The PDK used here is ASAP7 with modified .lib files: the timing, capacitance and power values were changed, while the .lef, .gds and wire RC files are unchanged. All results below are for the modified .lib, and differ from what the original PDK gives.

===== config.mk =====
export PLATFORM = asap7
export DESIGN_NAME = mixcolumns_engine
export DESIGN_NICKNAME = d
export VERILOG_FILES = /design/src/rtl/mixcolumns_engine.sv
export SDC_FILE = /design/constraint.sdc
export NUM_CORES = 1
export LEC_CHECK = 0
export BUFFER_PORTS_ARGS = -buffer_cell BUFx2_ASAP7_75t_R
export CAP_MARGIN = 20
export CELL_PAD_IN_SITES_DETAIL_PLACEMENT = 1
export CELL_PAD_IN_SITES_GLOBAL_PLACEMENT = 2
export CORE_UTILIZATION = 41
export CORNER = WC
export CTS_CLUSTER_DIAMETER = 25
export CTS_CLUSTER_SIZE = 20
export DETAILED_ROUTE_END_ITERATION = 8
export PLACE_DENSITY_LB_ADDON = 0.3
export SLEW_MARGIN = 20
export SYNTH_ARGS = -nofsm -noshare
export SYNTH_HDL_FRONTEND = slang
export SYNTH_HIERARCHICAL = 1
export SYNTH_MINIMUM_KEEP_SIZE = 0
export SYNTH_SLANG_ARGS = --single-unit
export WC_NLDM_LIB_FILES = /design/modified/asap7sc7p5t_AO_RVT_SS_nldm_211120.lib /design/modified/asap7sc7p5t_INVBUF_RVT_SS_nldm_220122.lib /design/modified/asap7sc7p5t_OA_RVT_SS_nldm_211120.lib /design/modified/asap7sc7p5t_SIMPLE_RVT_SS_nldm_211120.lib /design/modified/asap7sc7p5t_SEQ_RVT_SS_nldm_220123.lib

===== constraint.sdc =====
# times in ps, capacitances in fF
create_clock -name clk -period 2710 [get_ports clk]
set_input_delay 542 -clock clk [delete_from_list [all_inputs] [get_ports clk]]
set_output_delay 542 -clock clk [all_outputs]
set_load 1 [all_outputs]

===== src/rtl/mixcolumns_engine.sv =====
// mixcolumns_engine: sequential AES (Inv)MixColumns over a 128-bit state.
// COLS_PER_CYCLE columns are transformed per BUSY cycle (1, 2 or 4).
// Optional feature macro: AES_MIXCOL_FWD_EN -- when defined, both forward and
// inverse matrices are built and in_inv selects; when undefined only the
// inverse matrix exists and every transform is InvMixColumns.

// One column through the MixColumns matrix, built from xtime chains.
module mixcol_unit (
`ifdef AES_MIXCOL_FWD_EN
  input  logic        inv,
`endif
  input  logic [31:0] col,
  output logic [31:0] res
);
  function automatic logic [7:0] xt(input logic [7:0] b);
    return {b[6:0], 1'b0} ^ (b[7] ? 8'h1b : 8'h00);
  endfunction

  logic [7:0] a  [4];
  logic [7:0] x2 [4];
  logic [7:0] x4 [4];
  logic [7:0] x8 [4];

  // Split rows and build the doubling chain for every byte.
  always_comb begin
    for (int r = 0; r < 4; r++) begin
      a[r]  = col[31-8*r -: 8];
      x2[r] = xt(a[r]);
      x4[r] = xt(x2[r]);
      x8[r] = xt(x4[r]);
    end
  end

  // Combine the multiples: 09=8+1, 0b=8+2+1, 0d=8+4+1, 0e=8+4+2, 03=2+1.
  always_comb begin
    res = '0;
    for (int r = 0; r < 4; r++) begin
      logic [1:0] r1, r2, r3;
      logic [7:0] ib, fb;
      r1 = 2'(r + 1);
      r2 = 2'(r + 2);
      r3 = 2'(r + 3);
      ib = (x8[r] ^ x4[r] ^ x2[r])
         ^ (x8[r1] ^ x2[r1] ^ a[r1])
         ^ (x8[r2] ^ x4[r2] ^ a[r2])
         ^ (x8[r3] ^ a[r3]);
`ifdef AES_MIXCOL_FWD_EN
      fb = x2[r] ^ (x2[r1] ^ a[r1]) ^ a[r2] ^ a[r3];
      res[31-8*r -: 8] = inv ? ib : fb;
`else
      fb = 8'h00;
      res[31-8*r -: 8] = ib ^ fb;
`endif
    end
  end
endmodule

module mixcolumns_engine #(
  parameter int COLS_PER_CYCLE = 1
) (
  input  logic         clk,
  input  logic         rst,
  input  logic         in_valid,
  output logic         in_ready,
  input  logic [127:0] in_state,
  input  logic         in_inv,
  output logic         out_valid,
  input  logic         out_ready,
  output logic [127:0] out_state
);
  localparam int C      = COLS_PER_CYCLE;
  localparam int GROUPS = 4 / C;
  localparam int CW     = (GROUPS > 1) ? $clog2(GROUPS) : 1;

  generate
    if (C != 1 && C != 2 && C != 4) begin : g_bad_cfg
      $error("mixcolumns_engine: COLS_PER_CYCLE must be 1, 2 or 4");
    end
  endgenerate

  typedef enum logic [1:0] {IDLE = 2'd0, BUSY = 2'd1, DONE = 2'd2} state_t;

  state_t          state, state_nxt;
  logic [CW-1:0]   cnt;
  logic            last_grp;
  logic [0:3][31:0] work, work_nxt;   // index 0 is column 0 = [127:96]
  logic [127:0]    out_q;
  logic [1:0]      col_idx [C];
  logic [31:0]     col_in  [C];
  logic [31:0]     col_res [C];

`ifdef AES_MIXCOL_FWD_EN
  logic            inv_q;
`else
  logic            unused_inv;
  assign unused_inv = in_inv;
`endif

  assign last_grp = (cnt == CW'(GROUPS - 1));

  // Columns handled in this cycle: cnt*C .. cnt*C+C-1.
  always_comb begin
    for (int g = 0; g < C; g++) begin
      col_idx[g] = 2'(int'(cnt) * C + g);
      col_in[g]  = work[col_idx[g]];
    end
  end

  for (genvar g = 0; g < C; g++) begin : g_lane
    mixcol_unit u_col (
`ifdef AES_MIXCOL_FWD_EN
      .inv (inv_q),
`endif
      .col (col_in[g]),
      .res (col_res[g])
    );
  end

  // Working register with this cycle's columns written back in place.
  always_comb begin
    work_nxt = work;
    for (int g = 0; g < C; g++) work_nxt[col_idx[g]] = col_res[g];
  end

  // FSM state register.
  always_ff @(posedge clk) begin
    if (rst) state <= IDLE;
    else     state <= state_nxt;
  end

  // FSM next-state logic.
  always_comb begin
    state_nxt = state;
    case (state)
      IDLE:    if (in_valid)  state_nxt = BUSY;
      BUSY:    if (last_grp)  state_nxt = DONE;
      DONE:    if (out_ready) state_nxt = IDLE;
      default:                state_nxt = IDLE;
    endcase
  end

  // FSM outputs; no accept while reset is held.
  always_comb begin
    in_ready  = (state == IDLE) && !rst;
    out_valid = (state == DONE);
  end

  // Datapath: capture on accept, transform in place, publish on last group.
  always_ff @(posedge clk) begin
    if (rst) begin
      cnt   <= '0;
      work  <= '0;
      out_q <= '0;
`ifdef AES_MIXCOL_FWD_EN
      inv_q <= 1'b0;
`endif
    end else begin
      case (state)
        IDLE: if (in_valid) begin
          work  <= in_state;
          cnt   <= '0;
`ifdef AES_MIXCOL_FWD_EN
          inv_q <= in_inv;
`endif
        end
        BUSY: begin
          work <= work_nxt;
          cnt  <= last_grp ? '0 : cnt + 1'b1;
          if (last_grp) out_q <= work_nxt;
        end
        default: ;
      endcase
    end
  end

  assign out_state = out_q;
endmodule


===== asap7_excerpts/config.mk =====
# Some lines of asap7/config.mk
# The design's config.mk overrides what is set with ?=.
export DONT_USE_CELLS          = *x1p*_ASAP7* *xp*_ASAP7*
export DONT_USE_CELLS          += SDF* ICG*
export IO_PLACER_H             ?= M4
export IO_PLACER_V             ?= M5
export MIN_ROUTING_LAYER       ?= M2
export MIN_CLK_ROUTING_LAYER   ?= M4
export MAX_ROUTING_LAYER       ?= M7

===== asap7_excerpts/tech.lef =====
# Some lines of asap7/lef/asap7_tech_1x_201209.lef
LAYER M2
  TYPE ROUTING ;
  DIRECTION HORIZONTAL ;
  WIDTH 0.018 ;
  PITCH 0.045 0.036 ;
END M2
LAYER M3
  TYPE ROUTING ;
  DIRECTION VERTICAL ;
  PITCH 0.036 ;
  WIDTH 0.018 ;
END M3
LAYER M4
  TYPE ROUTING ;
  DIRECTION HORIZONTAL ;
  PITCH 0.048 ;
  WIDTH 0.024 ;
END M4
LAYER M5
  TYPE ROUTING ;
  DIRECTION VERTICAL ;
  PITCH 0.048 ;
  WIDTH 0.024 ;
END M5
LAYER M6
  TYPE ROUTING ;
  DIRECTION HORIZONTAL ;
  PITCH 0.064 ;
  WIDTH 0.032 ;
END M6
LAYER M7
  TYPE ROUTING ;
  DIRECTION VERTICAL ;
  PITCH 0.064 ;
  WIDTH 0.032 ;
  TYPE ROUTING ;
  DIRECTION VERTICAL ;
END M7
# Some lines of asap7/lef/asap7sc7p5t_28_R_1x_220121a.lef
SITE asap7sc7p5t
  CLASS CORE ;
  SIZE 0.054 BY 0.270 ;
END asap7sc7p5t

===== asap7_excerpts/setRC.tcl =====
# Some lines of asap7/setRC.tcl
# kohm/um and fF/um, for estimates until the routed wires are extracted.
set_layer_rc -layer M2 -resistance 4.62311E-02 -capacitance 1.84542E-01
set_layer_rc -layer M3 -resistance 3.63251E-02 -capacitance 1.53955E-01
set_layer_rc -layer M4 -resistance 2.03083E-02 -capacitance 1.89434E-01
set_layer_rc -layer M5 -resistance 1.93005E-02 -capacitance 1.71593E-01
set_layer_rc -layer M6 -resistance 1.18619E-02 -capacitance 1.76146E-01
set_layer_rc -layer M7 -resistance 1.25311E-02 -capacitance 1.47030E-01
set_wire_rc -signal -resistance 3.23151E-02 -capacitance 1.73323E-01
set_wire_rc -clock -resistance 5.13971E-02 -capacitance 1.44549E-01

===== asap7_excerpts/modified/cells.lib =====
/* Modified .lib (not the original ASAP7 values) */
/* Excerpt of the modified library that the flow read. It holds, for a selection of cell families,
   the type with the most total area after synthesis (run 1). Some cells of the worst setup path
   after synthesis (run 1) are included. Delay tables are given for some arcs of that path, cut to
   the rows and columns near its slews and loads. Where several tables fit an arc's edges, the
   slowest sets its delay; tables that set no delay on this path are left out. Further tables are
   examples, with their first few index points only. Units and nominal conditions, the same in each
   file, are given once. Other cells, attributes and tables are omitted. */
/* /design/modified/asap7sc7p5t_AO_RVT_SS_nldm_211120.lib (modified) */
library (asap7sc7p5t_AO_RVT_SS_nldm_211120) {
  delay_model : table_lookup;
  capacitive_load_unit (1,ff);
  leakage_power_unit : "1pW";
  time_unit : "1ps";
  voltage_unit : "1V";
  nom_voltage : 0.63;
  lu_table_template (delay_template_7x7_x1) {
    variable_1 : input_net_transition;
    variable_2 : total_output_net_capacitance;
  }
  cell (AO21x1_ASAP7_75t_R) {
    area : 0.08748;
    leakage_power () {
      value : 1771.08;
    }
    pin (Y) {
      direction : output;
      function : "(A1 * A2) + (B)";
    }
    pin (A1) {
      direction : input;
      capacitance : 0.44762;
      rise_capacitance : 0.44762;
      fall_capacitance : 0.441142;
    }
    pin (A2) {
      direction : input;
      capacitance : 0.459579;
      rise_capacitance : 0.459372;
      fall_capacitance : 0.459579;
    }
    pin (B) {
      direction : input;
      capacitance : 0.460353;
      rise_capacitance : 0.457047;
      fall_capacitance : 0.460353;
    }
  }
  cell (AOI211x1_ASAP7_75t_R) {
    area : 0.17496;
    pin (Y) {
      direction : output;
      function : "(!A1 * !B * !C) + (!A2 * !B * !C)";
      timing () {
        related_pin : "A2";
        timing_sense : negative_unate;
        timing_type : combinational;
        cell_rise (delay_template_7x7_x1) {
          index_1 ("20, 40");
          index_2 ("0.72, 1.44");
          values ( \
            "41.7377, 54.4136", \
            "47.3805, 61.0409" \
          );
        }
      }
    }
    pin (A1) {
      direction : input;
      capacitance : 0.661836;
      rise_capacitance : 0.659577;
      fall_capacitance : 0.661836;
    }
    pin (A2) {
      direction : input;
      capacitance : 0.73329;
      rise_capacitance : 0.725024;
      fall_capacitance : 0.73329;
    }
    pin (B) {
      direction : input;
      capacitance : 0.713501;
      rise_capacitance : 0.705902;
      fall_capacitance : 0.713501;
    }
    pin (C) {
      direction : input;
      capacitance : 0.786836;
      rise_capacitance : 0.786836;
      fall_capacitance : 0.784355;
    }
  }
}
/* /design/modified/asap7sc7p5t_INVBUF_RVT_SS_nldm_220122.lib (modified) */
library (asap7sc7p5t_INVBUF_RVT_SS_nldm_211120) {
  lu_table_template (delay_template_7x7_x1) {
    variable_1 : input_net_transition;
    variable_2 : total_output_net_capacitance;
  }
  cell (BUFx2_ASAP7_75t_R) {
    area : 0.0729;
    leakage_power () {
      value : 1301.27;
    }
    pin (Y) {
      direction : output;
      function : "A";
      timing () {
        related_pin : "A";
        timing_sense : positive_unate;
        timing_type : combinational;
        cell_fall (delay_template_7x7_x1) {
          index_1 ("20, 40, 80, 160");
          index_2 ("2.88, 5.76");
          values ( \
            "45.8805, 55.5188", \
            "54.4675, 64.0674", \
            "68.3822, 78.3516", \
            "86.732, 97.224" \
          );
        }
      }
    }
    pin (A) {
      direction : input;
      capacitance : 0.5065;
      rise_capacitance : 0.5065;
      fall_capacitance : 0.506375;
    }
  }
  cell (INVx1_ASAP7_75t_R) {
    area : 0.04374;
    leakage_power () {
      value : 848.59;
    }
    pin (Y) {
      direction : output;
      function : "!A";
      timing () {
        related_pin : "A";
        timing_sense : negative_unate;
        timing_type : combinational;
        cell_fall (delay_template_7x7_x1) {
          index_1 ("40, 80, 160");
          index_2 ("0.72, 1.44");
          values ( \
            "21.7351, 28.4755", \
            "29.3118, 39.0284", \
            "39.6653, 53.0825" \
          );
        }
      }
    }
    pin (A) {
      direction : input;
      capacitance : 0.503526;
      rise_capacitance : 0.503526;
      fall_capacitance : 0.502957;
    }
  }
}
/* /design/modified/asap7sc7p5t_OA_RVT_SS_nldm_211120.lib (modified) */
library (asap7sc7p5t_OA_RVT_SS_nldm_211120) {
  lu_table_template (delay_template_7x7_x1) {
    variable_1 : input_net_transition;
    variable_2 : total_output_net_capacitance;
  }
  power_lut_template (power_template_7x7_x1) {
    variable_1 : input_transition_time;
    variable_2 : total_output_net_capacitance;
  }
  cell (OA211x2_ASAP7_75t_R) {
    area : 0.11664;
    leakage_power () {
      value : 2469.19;
    }
    pin (Y) {
      direction : output;
      function : "(A1 * B * C) + (A2 * B * C)";
      timing () {
        related_pin : "A2";
        timing_sense : positive_unate;
        timing_type : combinational;
        cell_fall (delay_template_7x7_x1) {
          index_1 ("10, 20, 40, 80");
          index_2 ("1.44, 2.88");
          values ( \
            "58.5076, 65.663", \
            "61.3698, 68.5082", \
            "68.1521, 75.29", \
            "82.5375, 89.6576" \
          );
        }
      }
      internal_power () {
        related_pin : "C";
        when : "(!A1 * A2 * B)";
        rise_power (power_template_7x7_x1) {
          index_1 ("5, 10, 20");
          index_2 ("1.44, 2.88");
          values ( \
            "0.183139, 0.187938", \
            "0.182278, 0.187091", \
            "0.180762, 0.185957" \
          );
        }
      }
    }
    pin (A1) {
      direction : input;
      capacitance : 0.343914;
      rise_capacitance : 0.342041;
      fall_capacitance : 0.343914;
    }
    pin (A2) {
      direction : input;
      capacitance : 0.365866;
      rise_capacitance : 0.365866;
      fall_capacitance : 0.365524;
    }
    pin (B) {
      direction : input;
      capacitance : 0.277356;
      rise_capacitance : 0.277356;
      fall_capacitance : 0.273551;
    }
    pin (C) {
      direction : input;
      capacitance : 0.285119;
      rise_capacitance : 0.285119;
      fall_capacitance : 0.279884;
    }
  }
}
/* /design/modified/asap7sc7p5t_SIMPLE_RVT_SS_nldm_211120.lib (modified) */
library (asap7sc7p5t_SIMPLE_RVT_SS_nldm_211120) {
  lu_table_template (delay_template_7x7_x1) {
    variable_1 : input_net_transition;
    variable_2 : total_output_net_capacitance;
  }
  power_lut_template (power_template_7x7_x1) {
    variable_1 : input_transition_time;
    variable_2 : total_output_net_capacitance;
  }
  cell (AND3x1_ASAP7_75t_R) {
    area : 0.08748;
    pin (Y) {
      direction : output;
      function : "(A * B * C)";
      timing () {
        related_pin : "C";
        timing_sense : positive_unate;
        timing_type : combinational;
        cell_fall (delay_template_7x7_x1) {
          index_1 ("40, 80, 160");
          index_2 ("0.72, 1.44");
          values ( \
            "51.8113, 58.0348", \
            "65.3986, 72.0328", \
            "83.2075, 90.2906" \
          );
        }
      }
    }
    pin (A) {
      direction : input;
      capacitance : 0.389554;
      rise_capacitance : 0.388403;
      fall_capacitance : 0.389554;
    }
    pin (B) {
      direction : input;
      capacitance : 0.362904;
      rise_capacitance : 0.362904;
      fall_capacitance : 0.356409;
    }
    pin (C) {
      direction : input;
      capacitance : 0.362344;
      rise_capacitance : 0.362344;
      fall_capacitance : 0.354592;
    }
  }
  cell (AND4x1_ASAP7_75t_R) {
    area : 0.10206;
    leakage_power () {
      value : 1549.41;
    }
    pin (Y) {
      direction : output;
      function : "(A * B * C * D)";
    }
    pin (A) {
      direction : input;
      capacitance : 0.392673;
      rise_capacitance : 0.392206;
      fall_capacitance : 0.392673;
    }
    pin (B) {
      direction : input;
      capacitance : 0.362768;
      rise_capacitance : 0.362768;
      fall_capacitance : 0.356514;
    }
    pin (C) {
      direction : input;
      capacitance : 0.360189;
      rise_capacitance : 0.360189;
      fall_capacitance : 0.352847;
    }
    pin (D) {
      direction : input;
      capacitance : 0.373802;
      rise_capacitance : 0.373802;
      fall_capacitance : 0.365509;
    }
  }
  cell (NAND2x1_ASAP7_75t_R) {
    area : 0.08748;
    leakage_power () {
      value : 703.731;
    }
    pin (Y) {
      direction : output;
      function : "(!A) + (!B)";
      timing () {
        related_pin : "A";
        timing_sense : negative_unate;
        timing_type : combinational;
        cell_rise (delay_template_7x7_x1) {
          index_1 ("5, 10, 20");
          index_2 ("0.72, 1.44");
          values ( \
            "16.7568, 22.0701", \
            "18.5974, 23.9564", \
            "22.5576, 27.8841" \
          );
        }
      }
    }
    pin (A) {
      direction : input;
      capacitance : 0.721421;
      rise_capacitance : 0.721421;
      fall_capacitance : 0.696088;
    }
    pin (B) {
      direction : input;
      capacitance : 0.721066;
      rise_capacitance : 0.720995;
      fall_capacitance : 0.721066;
    }
  }
  cell (NOR2x1_ASAP7_75t_R) {
    area : 0.08748;
    leakage_power () {
      value : 852.094;
    }
    pin (Y) {
      direction : output;
      function : "(!A * !B)";
      timing () {
        related_pin : "A";
        timing_sense : negative_unate;
        timing_type : combinational;
        cell_rise (delay_template_7x7_x1) {
          index_1 ("5, 10, 20");
          index_2 ("0.72, 1.44, 2.88");
          values ( \
            "15.3392, 20.4543, 30.5729", \
            "17.1345, 22.2875, 32.4477", \
            "20.2424, 25.434, 35.6559" \
          );
        }
      }
    }
    pin (A) {
      direction : input;
      capacitance : 0.752164;
      rise_capacitance : 0.730474;
      fall_capacitance : 0.752164;
    }
    pin (B) {
      direction : input;
      capacitance : 0.764523;
      rise_capacitance : 0.764523;
      fall_capacitance : 0.763145;
    }
  }
  cell (OR2x2_ASAP7_75t_R) {
    area : 0.08748;
    leakage_power () {
      value : 1181.16;
    }
    pin (Y) {
      direction : output;
      function : "(A) + (B)";
      timing () {
        related_pin : "A";
        timing_sense : positive_unate;
        timing_type : combinational;
        cell_rise (delay_template_7x7_x1) {
          index_1 ("5, 10, 20");
          index_2 ("1.44, 2.88, 5.76");
          values ( \
            "32.8658, 39.551, 51.6507", \
            "35.2383, 41.9172, 54.0549", \
            "39.7337, 46.3953, 58.5039" \
          );
        }
      }
    }
    pin (A) {
      direction : input;
      capacitance : 0.392618;
      rise_capacitance : 0.385654;
      fall_capacitance : 0.392618;
    }
    pin (B) {
      direction : input;
      capacitance : 0.404061;
      rise_capacitance : 0.404061;
      fall_capacitance : 0.403226;
    }
  }
  cell (XNOR2x1_ASAP7_75t_R) {
    area : 0.17496;
    pin (Y) {
      direction : output;
      function : "(A * B) + (!A * !B)";
      timing () {
        related_pin : "A";
        timing_sense : positive_unate;
        timing_type : combinational;
        when : "B";
        cell_rise (delay_template_7x7_x1) {
          index_1 ("40, 80");
          index_2 ("0.72, 1.44");
          values ( \
            "72.3456, 78.4244", \
            "90.6484, 97.0054" \
          );
        }
      }
    }
    pin (A) {
      direction : input;
      capacitance : 1.01696;
      rise_capacitance : 1.00824;
      fall_capacitance : 1.01696;
    }
    pin (B) {
      direction : input;
      capacitance : 1.0234;
      rise_capacitance : 1.0192;
      fall_capacitance : 1.0234;
    }
  }
  cell (XNOR2x2_ASAP7_75t_R) {
    area : 0.16038;
    leakage_power () {
      value : 2722.37;
    }
    pin (Y) {
      direction : output;
      function : "(A * B) + (!A * !B)";
      internal_power () {
        related_pin : "B";
        when : "!A";
        rise_power (power_template_7x7_x1) {
          index_1 ("5, 10");
          index_2 ("1.44, 2.88");
          values ( \
            "0.618653, 0.62748", \
            "0.612992, 0.621633" \
          );
        }
      }
    }
    pin (A) {
      direction : input;
      capacitance : 0.658599;
      rise_capacitance : 0.658005;
      fall_capacitance : 0.658599;
    }
    pin (B) {
      direction : input;
      capacitance : 0.626917;
      rise_capacitance : 0.626917;
      fall_capacitance : 0.564763;
    }
  }
}
/* /design/modified/asap7sc7p5t_SEQ_RVT_SS_nldm_220123.lib (modified) */
library (asap7sc7p5t_SEQ_RVT_SS_nldm_220123) {
  lu_table_template (delay_template_7x7) {
    variable_1 : input_net_transition;
    variable_2 : total_output_net_capacitance;
  }
  power_lut_template (passive_power_template_7x1) {
    variable_1 : input_transition_time;
  }
  cell (DFFHQNx1_ASAP7_75t_R) {
    area : 0.2916;
    leakage_power () {
      value : 3274.17;
    }
    pin (QN) {
      direction : output;
      function : "IQN";
      timing () {
        related_pin : "CLK";
        timing_sense : non_unate;
        timing_type : rising_edge;
        cell_fall (delay_template_7x7) {
          index_1 ("5, 10");
          index_2 ("2.88, 5.76");
          values ( \
            "122.848, 148.742", \
            "125.325, 151.227" \
          );
        }
      }
    }
    pin (CLK) {
      direction : input;
      capacitance : 0.442172;
      rise_capacitance : 0.442101;
      fall_capacitance : 0.442172;
      internal_power () {
        when : "(!D * !QN)";
        fall_power (passive_power_template_7x1) {
          index_1 ("5, 10");
          values ( \
            "0.640849, 0.637863" \
          );
        }
      }
    }
    pin (D) {
      direction : input;
      capacitance : 0.519479;
      rise_capacitance : 0.519479;
      fall_capacitance : 0.51347;
    }
    ff (IQN,IQNN) {
      clocked_on : "CLK";
      next_state : "!D";
    }
  }
}

(results with the modified .lib)
### After elaboration in Yosys (flattened, before gate mapping)

Cells that the tools add are included.

* register bits: 260
* output and inout bits: 130
* logic and storage cells: 100

* add/subtract/negate cells: 1
* magnitude comparators: 2
* eq/ne operators: 6
* muxes and demuxes: 27
* bitwise logic cells: 49
* reductions and logical operators: 8

Operators by type and width (number)
* $xor A8 B8 Y8: 48
* $pmux W128 S2: 1
* $bwmux W128: 1
* $mux W128: 1
* $mux W32: 3
* $bmux W32 S2: 1
* $demux W32 S2: 1
* $mux W5: 12
* $mux W2: 5
* $pmux W2 S3: 1
* $eq A2 B2 Y1 const B: 2
* $ne A2 B2 Y1 const B: 2
* $pmux W2 S2: 1
* $reduce_and A2 Y1: 2
* $ge A3 B3 Y1 const B: 1
* $lt A3 B1 Y1 const B: 1
* $not A2 Y3: 1
* $reduce_and A3 Y1: 1
* $add A2 B1 Y2 const B: 1
* $eq A2 B1 Y1 const B: 1
* $logic_and A1 B1 Y1: 2
* $logic_not A2 Y1: 1
* $ne A2 B1 Y1 const B: 1
* $reduce_bool A2 Y1: 1
* $logic_not A1 Y1: 1

### Depth between registers and ports, before layout

Gate-level depths: netlist (run 1).

* depth after elaboration: 17
* depth in mapped cells: 16
* depth with buffers taken out: 13

### Hierarchy

The synthesis (run 1) kept the hierarchy.

By module, submodules not included
* mixcolumns_engine: times used 1, cells each 1800, area each 214.282 um2, sequential area each 75.816 um2
* mixcol_unit: times used 1, cells each 213, area each 34.453 um2, sequential area each 0.000 um2

### Worst setup path before layout (run 1)

Ideal clock, no wire load.

* path kind: register -> register
* from: reg cnt[0]
* to: reg work[60] (netlist name)
* library setup time: 45.6 ps
* data arrival time: 1310.1 ps
* data required time: 2664.4 ps
* path slack: 1354.3 ps
* stages on the path, launching flop included: 16
* period minus slack after synthesis: 1355.7 ps
* cells stage by stage: DFFHQNx1 -> BUFx2 -> BUFx2 -> BUFx2 -> OA211x2 -> AO21x1 -> XOR2x1 -> XNOR2x2 -> XNOR2x2 -> XOR2x2 -> XNOR2x1 -> XNOR2x1 -> INVx1 -> AND3x1 -> AO21x1 -> AOI211x1

RTL lines
* from (decl): line 84 `logic [CW-1:0] cnt;`
* from (signal assigned): line 168 `cnt <= last_grp ? '0 : cnt + 1'b1;`
* to (signal assigned): line 160 `work <= in_state;`
* to (signal assigned): line 167 `work <= work_nxt;`
* to (decl): line 86 `logic [0:3][31:0] work, work_nxt;`

### The excerpt's cells in the synthesized netlist (run 1)

Instances and area
* DFFHQNx1: number 260, area of all instances 75.816 um2
* XNOR2x2: number 158, area of all instances 25.340 um2
* OA211x2: number 193, area of all instances 22.512 um2
* BUFx2: number 285, area of all instances 20.776 um2
* NAND2x1: number 194, area of all instances 16.971 um2
* AO21x1: number 162, area of all instances 14.172 um2
* INVx1: number 292, area of all instances 12.772 um2
* AOI211x1: number 64, area of all instances 11.197 um2
* AND4x1: number 65, area of all instances 6.634 um2
* AND3x1: number 65, area of all instances 5.686 um2
* XNOR2x1: number 25, area of all instances 4.374 um2
* OR2x2: number 33, area of all instances 2.887 um2
* NOR2x1: number 32, area of all instances 2.799 um2
* types not in the excerpt (15): number 185, area of all instances 26.798 um2
* all cells: number 2013, area of all instances 248.735 um2

### Cell delays on the worst setup path before layout (run 1)

Ideal clock, no wire load.

* path kind: register -> register
* launch clock arrival: 0.0 ps

Arcs
* DFFHQNx1: arc CLK to QN, edges rise to fall, slew at the input 0.0 ps, fanout 7, load capacitance 3.74 fF, cell delay 128.1 ps, arrival at the output 128.1 ps
* BUFx2: arc A to Y, edges fall to fall, slew at the input 85.6 ps, fanout 10, load capacitance 4.98 fF, cell delay 77.0 ps, arrival at the output 205.1 ps
* BUFx2: arc A to Y, edges fall to fall, slew at the input 41.6 ps, fanout 10, load capacitance 4.15 fF, cell delay 59.3 ps, arrival at the output 264.3 ps
* BUFx2: arc A to Y, edges fall to fall, slew at the input 34.5 ps, fanout 10, load capacitance 3.63 fF, cell delay 54.6 ps, arrival at the output 318.9 ps
* OA211x2: arc A2 to Y, edges fall to fall, slew at the input 31.3 ps, fanout 1, load capacitance 0.46 fF, cell delay 60.3 ps, arrival at the output 379.3 ps
* AO21x1: arc B to Y, edges fall to fall, slew at the input 22.8 ps, fanout 6, load capacitance 4.25 fF, cell delay 99.1 ps, arrival at the output 478.3 ps
* XOR2x1: arc B to Y, edges fall to fall, slew at the input 87.9 ps, fanout 2, load capacitance 1.32 fF, cell delay 110.2 ps, arrival at the output 588.6 ps
* XNOR2x2: arc A to Y, edges fall to rise, slew at the input 81.8 ps, fanout 4, load capacitance 2.57 fF, cell delay 118.6 ps, arrival at the output 707.2 ps
* XNOR2x2: arc B to Y, edges rise to fall, slew at the input 54.2 ps, fanout 3, load capacitance 1.88 fF, cell delay 124.4 ps, arrival at the output 831.5 ps
* XOR2x2: arc B to Y, edges fall to rise, slew at the input 41.2 ps, fanout 2, load capacitance 2.03 fF, cell delay 118.4 ps, arrival at the output 950.0 ps
* XNOR2x1: arc A to Y, edges rise to rise, slew at the input 45.9 ps, fanout 1, load capacitance 1.02 fF, cell delay 77.6 ps, arrival at the output 1027.5 ps
* XNOR2x1: arc B to Y, edges rise to rise, slew at the input 63.3 ps, fanout 3, load capacitance 2.01 fF, cell delay 88.0 ps, arrival at the output 1115.6 ps
* INVx1: arc A to Y, edges rise to fall, slew at the input 94.3 ps, fanout 3, load capacitance 1.41 fF, cell delay 41.0 ps, arrival at the output 1156.6 ps
* AND3x1: arc C to Y, edges fall to fall, slew at the input 43.9 ps, fanout 1, load capacitance 0.46 fF, cell delay 50.9 ps, arrival at the output 1207.5 ps
* AO21x1: arc B to Y, edges fall to fall, slew at the input 16.7 ps, fanout 1, load capacitance 0.73 fF, cell delay 61.6 ps, arrival at the output 1269.1 ps
* AOI211x1: arc A2 to Y, edges fall to rise, slew at the input 30.4 ps, fanout 1, load capacitance 0.52 fF, cell delay 41.0 ps, arrival at the output 1310.1 ps

* data arrival time: 1310.1 ps
* data required time: 2664.4 ps
* path slack: 1354.3 ps

(results with the modified .lib)
==> flow_summary.yaml, run 1 <==
cts:
  cts_buffers: 16
  htreeDepth: 1
  cts_resized: 0
  clk_latency_ps: 161
  cts_hold_buf: 0
  cts_tree: "done"
  clkTransAtPathRegs_ps: 30
  clock-sinks: 260
  cts_root_buf: "BUFx8"
  clock_path_buffers: 3
  cts_setup_buffers: 0
synth:
  synth_commonest_cells: "292 x INVx1, 285 x BUFx2, 260 x DFFHQNx1, 194 x NAND2x1, 193 x OA211x2"
  synth-main-ff-cell: "DFFHQNx1"
  synth.largest_area_cell: "DFFHQNx1"
  synth_comb_area_leader: "compound AO/OA/AOI/OAI gates"
  seq_area_frac_synth_pct: 30.5
  synthTopCellsByArea: "DFFHQNx1 30%, XNOR2x2 10%, OA211x2 9.1%, BUFx2 8.4%, NAND2x1 6.8%"
  synth_simple_gate_area_share_pct: 14.3
  syn_avg_cell_area_um2: 0.124
  yosysMostFrequentCell: "INVx1"
  synth_seq_cells: 260
  synth_fa_ha_area_share_pct: 0
  async_reset_ff_share_pct: 0
  netlist_instances: 2013
  synth_area_um2: 249
  yosysTopAreaCellShare_pct: 30.5
  synthXorXnorAreaFrac_pct: 13.8
  syn_nets: 2146
  synth.distinct_cells: 28
  synth_compound_area_share_pct: 27.4
  synth_warnings: 33
global_routing:
  grt_pass1_wl_mm: 10.3
  grt_max_degree: 101
  overflow: 0
  grt_pass1_vias: 16400
  track_usage_pct: 12.0
drt:
  wl_m2_mm: 2.87
  routed_wl_mm: 7.31
  via_per_inst: 8.10
  drc: 0
  wl_m4_um: 594
  drt_iter0_drc: 439
  route.m3.wl_mm: 3.53
  dr.pass1.iters: 4
  antenna_left: 0
  vias: 18000
  wl_per_cell_um: 3.29
timing:
  fmax_ghz: 0.555
  tightest_slew_ps: 249
  skew_ps: 18.6
  finalCritPeriodShare_pct: 66.5
  setup_viol: 0
  finalMaxSlewViolations: 0
  min_period_ps: 1802
  setup-tns-final_ps: 0
  hold_violations: 0
  rsz0062_at_grt: "no"
  max_slew_margin_pct: 22.3
die:
  die_area_um2: 709
  start_util_pct: 41.7
  io_pins: 263
  num_rows: 90
  chipHeight_um: 26.6
  dieWidth_um: 26.6
  core-area_um2: 597
setup_path:
  cp_data_required_time_ps: 2841
  worstPathArrival_ps: 1933
  crit_type: "flop to flop"
  critPathLaunchType: "flop"
  worstSetupEndpointType: "flop"
  ff2ff_path_depth: 15
  path_max_fanout: 64
hold_path:
  hold_class: "flop to flop"
  hold_depth: 1
placement:
  port_buffers: 261
  hpwl_mm: 5.48
  gp_congestion: 0.614
final_layout:
  drive_gt1_share_pct: 36.7
  fill_cells: 3810
  layout.nets: 2172
  area_delta_synth_final_pct: 5.79
  antenna_cells: 0
job:
  max_cap_viol_count: 0
outcome:
  status: "completed"
per-layer routing:
metal / vias up / share of wire [%] / GRT usage (%)
M7: - / 0 / 0
M6: 0 / 0.068 / 0
M5: 4 / 4.3 / 3.33
M4: 234 / 8.1 / 2.72
M3: 1032 / 48 / 24.4
M2: 10100 / 39 / 27.9
M1: 6626 / - / -
cell type report:
class / instances / area (um2) / area share, %
Tap cell: 180 / 5.25 / 1.99
Multi-Input combinational cell: 1160 / 138 / 52.4
Clock inverter: 8 / 0.714 / 0.272
Clock buffer: 16 / 4.69 / 1.78
Sequential cell: 260 / 75.9 / 28.9
Timing Repair Buffer: 307 / 25.6 / 9.75
Inverter: 294 / 13.0 / 4.93
stage by stage:
stage	util (%)	hold slack (ps)	area [um2]	setup WS, ps	instances
2_1_floorplan	-	133	249	1354	2013
3_3_place_gp	42.5	138	253	960	2182
3_5_place_dp	42.6	137	254	950	2186
4_1_cts	43.5	143	260	928	2210
5_1_grt	44.1	146	263	861	2225
6_report	44.1	143	263	908	2225
path summary, 6_finish.rpt:
path / start / endpoint / slack, ps
max: cnt[0]$_SDFFE_PP0P_ / work[77]$_SDFFE_PP0P_ / 908
min: work[9]$_SDFFE_PP0P_ / work[9]$_SDFFE_PP0P_ / 143
max reg2reg: cnt[0]$_SDFFE_PP0P_ / work[77]$_SDFFE_PP0P_ / 908
min reg2reg: work[9]$_SDFFE_PP0P_ / work[9]$_SDFFE_PP0P_ / 143
sequential cells by signal, summed over array words and instances (netlist names):
name       cells
out_state    128
work         128
cnt            2
state          2
placed cells by master (no fill, tap or decap), drive strengths merged, types with 2 or more instances in the layout:
| cell type | instances |
|---|---|
| INV | 301 |
| DFFHQN | 260 |
| XOR2 | 28 |
| NAND2 | 194 |
| OR2 | 33 |
| NOR2 | 33 |
| OAI21 | 33 |
| XNOR2 | 183 |
| AND4 | 65 |
| OA21 | 4 |
| AOI221 | 31 |
| OA211 | 193 |
| AND2 | 4 |
| AOI211 | 64 |
| AO21 | 162 |
| OAI22 | 32 |
| AND3 | 65 |
| OR3 | 2 |
| BUF | 323 |
| AO221 | 32 |
critical path, cell delays in order (launching register included):
cell      delay, ps
DFFHQNx3        247
BUFx2           133
BUFx5           129
NAND2x1          48
OA211x2          54
AO21x1          106
XNOR2x1         128
XNOR2x1          96
XNOR2x2         138
XNOR2x2         126
XNOR2x2         134
XNOR2x1          93
INVx1           114
AND3x1           82
AO21x1           54
AOI211x1         56
cells by family (layout without fill, tap and decap cells):
family,after synthesis,after routing
AOI/OAI and AO/OA,553,553
buffers and inverters,593,625
DFF,260,260
xor gates and xnor gates,211,211
and+or+nand+nor,396,396
Power of run 1 is left out: the tool's default activity adds up to more than one toggle a clock period on the data nets, which glitch-free logic cannot reach.
==> run 2: changes to the inputs <==
--- a/config.mk
+++ b/config.mk
@@ -9,7 +9,7 @@
 export CAP_MARGIN = 20
 export CELL_PAD_IN_SITES_DETAIL_PLACEMENT = 1
 export CELL_PAD_IN_SITES_GLOBAL_PLACEMENT = 2
-export CORE_UTILIZATION = 41
+export CORE_UTILIZATION = 34
 export CORNER = WC
 export CTS_CLUSTER_DIAMETER = 25
 export CTS_CLUSTER_SIZE = 20
==> constraint.sdc (replaced) <==
# times in ps, capacitances in fF
create_clock -name clk -period 1603 [get_ports clk]
set_input_delay 320.6 -clock clk [delete_from_list [all_inputs] [get_ports clk]]
set_output_delay 320.6 -clock clk [all_outputs]
set_load 1 [all_outputs]
(results with the modified .lib)
==> run 2 against run 1 <==
  * Via count is 0.21% higher
  * Non-clock buffer count rose by 4
  * Clock skew fell by 3.9 ps
  * Flip-flop and latch count unchanged
  * Die area up 19%
  * Critical path depth down 1
  * Fmax is 19% higher
  * Global-route usage is 1.2 points lower
  * Sequential share of layout area about the same
  * Design area increased by 0.12%
  * Register-to-register slack lost 820 ps
  * Routed wire length increased by 6.9%
  * Largest cell class unchanged
==> flow_summary.yaml, run 2 (synthesis results as in run 1) <==
global_routing:
  track_usage_pct: 10.8
  grt_pass1_wl_mm: 10.9
  grt_pass1_vias: 16700
  overflow: 0
  grt_max_degree: 83
die:
  start_util_pct: 34.5
  num_rows: 99
  chipHeight_um: 29.0
  core-area_um2: 722
  io_pins: 263
  die_area_um2: 844
  dieWidth_um: 29.0
job:
  max_cap_viol_count: 0
timing:
  rsz0062_at_grt: "no"
  hold_violations: 0
  fmax_ghz: 0.659
  setup-tns-final_ps: 0
  finalMaxSlewViolations: 0
  tightest_slew_ps: 250
  setup_viol: 0
  min_period_ps: 1518
  skew_ps: 14.8
  max_slew_margin_pct: 21.8
  finalCritPeriodShare_pct: 94.7
cts:
  cts_buffers: 16
  clk_latency_ps: 156
  clkTransAtPathRegs_ps: 30
  clock_path_buffers: 3
  cts_setup_buffers: 0
  cts_root_buf: "BUFx8"
  cts_resized: 0
  clock-sinks: 260
  cts_hold_buf: 0
  cts_tree: "done"
  htreeDepth: 1
drt:
  drc: 0
  routed_wl_mm: 7.81
  wl_per_cell_um: 3.40
  drt_iter0_drc: 479
  vias: 18100
  antenna_left: 0
  dr.pass1.iters: 4
  via_per_inst: 7.85
setup_path:
  crit_type: "flop to flop"
  worstSetupEndpointType: "flop"
  path_max_fanout: 79
  worstPathArrival_ps: 1618
  critPathLaunchType: "flop"
  cp_data_required_time_ps: 1703
final_layout:
  drive_gt1_share_pct: 36.8
  fin_util_pct: 36.5
  area_delta_synth_final_pct: 5.91
  final_common_cell: "INVx1"
  layout_common_cells: "301 x INVx1, 287 x BUFx2, 256 x DFFHQNx1"
  antenna_cells: 0
  fill_cells: 4313
  layout.nets: 2176
placement:
  port_buffers: 261
  gp_congestion: 0.623
  hpwl_mm: 5.92
hold_path:
  hold_class: "flop to flop"
outcome:
  status: "completed"
-- run 2: changes by cell type in the layout (fill, tap and decap cells not counted), sizes merged --
cell     before  now
INV         301  305
BUF         323  328
CKINVDC       1    0
-- run 2: worst paths after layout --
path / slack (ps) / cells past startpoint / end / startpoint
setup reg to reg: 85 / 14 / work[52]$_SDFFE_PP0P_ / cnt[0]$_SDFFE_PP0P_
setup / recovery: 85 / 14 / work[52]$_SDFFE_PP0P_ / cnt[0]$_SDFFE_PP0P_
hold reg to reg: 142 / 1 / work[4]$_SDFFE_PP0P_ / work[4]$_SDFFE_PP0P_
hold / removal: 142 / 1 / work[4]$_SDFFE_PP0P_ / work[4]$_SDFFE_PP0P_
-- run 2: cell type report --
cell class,instances,area [um2],share of cell area (%)
Tap cell,248,7.23,2.75
Inverter,294,13.0,4.93
Clock buffer,17,5.02,1.90
Timing Repair Buffer,311,23.9,9.07
Clock inverter,11,0.481,0.183
Multi-Input combinational cell,1160,138,52.3
Sequential cell,260,75.9,28.8
-- run 2: layer usage --
metal / wire [um] / vias to the layer above / track usage, %
M7: 0 / - / 0
M6: 0 / 0 / 0
M5: 259 / 0 / 2.20
M4: 613 / 213 / 2.80
M3: 3920 / 945 / 23.0
M2: 3020 / 10300 / 24.1
M1: - / 6640 / -
-- run 2: worst max-delay path, stage by stage, from the launching register on --
cell,delay (ps)
DFFHQNx3,164
BUFx6f,80
OR2x2,78
OAI21x1,15
AO21x1,121
XOR2x1,126
XNOR2x2,159
XNOR2x2,110
XOR2x2,130
XNOR2x1,79
XNOR2x1,91
INVx1,81
AND3x1,68
AO21x1,66
AOI211x1,44
-- run 2: stage by stage --
stage                     instances  area (um2)  setup WS [ps]  hold WS (ps)
after floorplan                2013         249            247           133
after detailed placement       2267         257            149           138
after global placement         2263         257            154           138
after global routing           2301         263           65.7           147
after CTS                      2295         263            131           143
final                          2301         263           85.3           142
Power of run 2 is left out for the same reason.
==> run 3: changes to the inputs <==
--- a/config.mk
+++ b/config.mk
@@ -9,7 +9,7 @@
 export CAP_MARGIN = 20
 export CELL_PAD_IN_SITES_DETAIL_PLACEMENT = 1
 export CELL_PAD_IN_SITES_GLOBAL_PLACEMENT = 2
-export CORE_UTILIZATION = 34
+export CORE_UTILIZATION = 36
 export CORNER = WC
 export CTS_CLUSTER_DIAMETER = 25
 export CTS_CLUSTER_SIZE = 20
@@ -18,7 +18,5 @@
 export SLEW_MARGIN = 20
 export SYNTH_ARGS = -nofsm -noshare
 export SYNTH_HDL_FRONTEND = slang
-export SYNTH_HIERARCHICAL = 1
-export SYNTH_MINIMUM_KEEP_SIZE = 0
 export SYNTH_SLANG_ARGS = --single-unit
 export WC_NLDM_LIB_FILES = /design/modified/asap7sc7p5t_AO_RVT_SS_nldm_211120.lib /design/modified/asap7sc7p5t_INVBUF_RVT_SS_nldm_220122.lib /design/modified/asap7sc7p5t_OA_RVT_SS_nldm_211120.lib /design/modified/asap7sc7p5t_SIMPLE_RVT_SS_nldm_211120.lib /design/modified/asap7sc7p5t_SEQ_RVT_SS_nldm_220123.lib
==> constraint.sdc (replaced) <==
# times in ps, capacitances in fF
create_clock -name clk -period 1603 [get_ports clk]
set_input_delay 480.9 -clock clk [delete_from_list [all_inputs] [get_ports clk]]
set_output_delay 480.9 -clock clk [all_outputs]
set_load 1 [all_outputs]
(results with the modified .lib)
==> run 3 against run 2 <==
  * Worst setup slack better by 120 ps
  * Die area is 7.1% higher
  * Synthesized cell count is 7.5% higher
  * Flip-flop and latch count stayed put
  * Count of clock-buffer cells in the layout is 1 lower
  * Fmax is 8.7% higher
  * Via count is 20% higher
  * Utilization is 1.6 points higher
  * Global-route usage is 1.8 points higher
  * Largest cell class unchanged
==> flow_summary.yaml, run 3 <==
outcome:
  status: "completed"
timing:
  whs_ps: 111
  tightest_slew_ps: 255
  skew_ps: 19.7
  max_slew_margin_pct: 20.3
  setup-tns-final_ps: 0
  rsz0062_at_grt: "no"
  finalMaxSlewViolations: 0
  worst_slack_ps: 207
  hold_violations: 0
  fmax_ghz: 0.716
  finalCritPeriodShare_pct: 87.1
  setup_viol: 0
  min_period_ps: 1396
power_and_ir_drop:
  p_per_area_nw_per_um2: 3430
  irDropWorstVdd_mv: 2.16
  p_leak_nw: 3410
hold_path:
  hold_depth: 1
  hold_class: "flop to flop"
  min_from: "work[114]$_SDFFE_PP0P_"
global_routing:
  grt_use_m2_pct: 28.8
  grt_pass1_vias: 19100
  grt_pass1_wl_mm: 13.4
  track_usage_pct: 12.6
  grt_max_degree: 81
  grt_util_m4_pct: 3.13
  use_m3_pct: 26.2
  overflow: 0
  grt.busiest_layer: "M2"
setup_path:
  crit_slowest_cell: "BUFx2"
  path_max_fanout: 54
  critPathLaunchType: "flop"
  worstSetupEndpointType: "flop"
  crit_top_cell: "XNOR2x1"
  worstPathArrival_ps: 1519
  startpoint: "cnt[0]$_SDFFE_PP0P_"
  max_stage_delay_ps: 145
  crit_type: "flop to flop"
  ff2ff_path_depth: 11
  path_cells: "BUFx5 > BUFx2 > AO211x2 > AND2x2 > XNOR2x1 > XNOR2x2 > XNOR2x1 > XNOR2x2 > XNOR2x1 > OA211x2 > AO21x1"
  cp_data_required_time_ps: 1726
  reg2reg_from: "cnt[0]$_SDFFE_PP0P_"
drt:
  via_per_inst: 8.81
  routed_wl_mm: 9.81
  vias: 21600
  dr.pass1.iters: 4
  antenna_left: 0
  wl_per_cell_um: 3.99
  drc: 0
  drt_iter0_drc: 553
final_layout:
  stdcell_count: 2457
  final_common_cell: "BUFx2"
  area_delta_synth_final_pct: 4.80
  layout_common_cells: "294 x BUFx2, 266 x INVx1, 257 x DFFHQNx1"
  seqCellArea_um2: 75.9
  final_area_um2: 297
  antenna_cells: 0
  layout.nets: 2329
  fill_cells: 4528
  multiInputGateArea_um2: 171
  drive_gt1_share_pct: 45.8
cts:
  cts_hold_buf: 0
  cts_setup_buffers: 0
  clock-sinks: 260
  cts_resized: 0
  clkTransAtPathRegs_ps: 29
  clk_latency_ps: 164
  clock_path_buffers: 3
  cts_tree: "done"
  cts_root_buf: "BUFx8"
  htreeDepth: 1
  cts_buffers: 16
synth:
  synth_area_um2: 283
  synth_warnings: 1
  async_reset_ff_share_pct: 0
  synth.largest_area_cell: "DFFHQNx1"
  syn_nets: 2297
  synth_commonest_cells: "279 x BUFx2, 264 x INVx1, 260 x DFFHQNx1, 191 x OA211x2, 137 x AND2x2"
  yosysTopAreaCellShare_pct: 26.7
  synth-main-ff-cell: "DFFHQNx1"
  netlist_instances: 2164
  synth.distinct_cells: 41
  yosysMostFrequentCell: "BUFx2"
  syn_avg_cell_area_um2: 0.131
  seq_area_frac_synth_pct: 26.7
  synth_seq_cells: 260
  synthTopCellsByArea: "DFFHQNx1 27%, AO211x2 9.2%, OA211x2 7.9%, BUFx2 7.2%, AOI211x1 4.8%"
die:
  chipHeight_um: 30.1
  core-area_um2: 779
  start_util_pct: 36.4
  dieWidth_um: 30.1
  die_area_um2: 904
  num_rows: 103
  io_pins: 263
placement:
  place_ws_ps: 233
  placed_area_um2: 291
  dpl.cell_count: 2431
  hpwl_mm: 7.79
  gp_congestion: 0.650
  port_buffers: 261
job:
  max_cap_viol_count: 0
==> run 3: cell types whose count changed in the layout (fill, tap and decap cells not counted), sizes merged, moves of 68 or more <==
cell / delta
AO32: +68
OA21: +75
AO21: -106
NAND2: -75
AO211: +112
AND2: +138
==> run 3: routing by layer <==
metal	vias to the layer above	routed length [um]
M7	-	0
M6	0	0
M5	0	363
M4	239	851
M3	1439	4810
M2	12500	3790
M1	7498	-
==> run 3: logic make-up (layout without fill, tap and decap cells) <==
| group | Yosys count | count (layout) | share of synthesized area (%) |
|---|---|---|---|
| buf+inv | 573 | 608 | 12.8 |
| simple gates | 427 | 427 | 13.6 |
| flops | 260 | 260 | 26.7 |
| xor+xnor | 133 | 133 | 7.71 |
| compound gates | 771 | 771 | 39.1 |
==> run 3: path summary, 6_finish.rpt <==
kind,slack (ps),end
min reg2reg,111,work[114]$_SDFFE_PP0P_
max,207,work[36]$_SDFFE_PP0P_
max reg2reg,207,work[36]$_SDFFE_PP0P_
min,111,work[114]$_SDFFE_PP0P_
==> run 3: final cells by class <==
cell class              count  area share [%]
well taps                 258            2.53
clock buffers              16            1.58
multi-input cells        1331            57.7
flip-flops and latches    260            25.5
clock inverters             5           0.196
inverters                 266            3.98
repair buffers            321            8.45
==> run 3: where the power goes <==
part / internal (mW) / switching [mW] / leakage, nW
clock: 0.0438 / 0.0545 / 77.9
sequential: 0.240 / 0.0164 / 725
combinational: 0.344 / 0.317 / 2610
total: 0.628 / 0.388 / 3410
==> run 3: through the flow <==
stage / util, % / power, mW
after detailed placement: 37.3 / 0.919
final: 38.1 / 1.02
after CTS: 38.0 / 1.01
after global routing: 38.1 / 1.04
after floorplan: - / 0.748
after global placement: 37.3 / 0.914
==> run 3: worst max-delay path, delay by kind of cell, from the launching register on <==
kind	cells	cell delay, ps
XOR/XNOR	5	576
AO/OA/AOI/OAI	3	280
buffers and inverters	2	265
flip-flops	1	137
AND/OR/NAND/NOR	1	88
(Power assumes the default switching activity.)
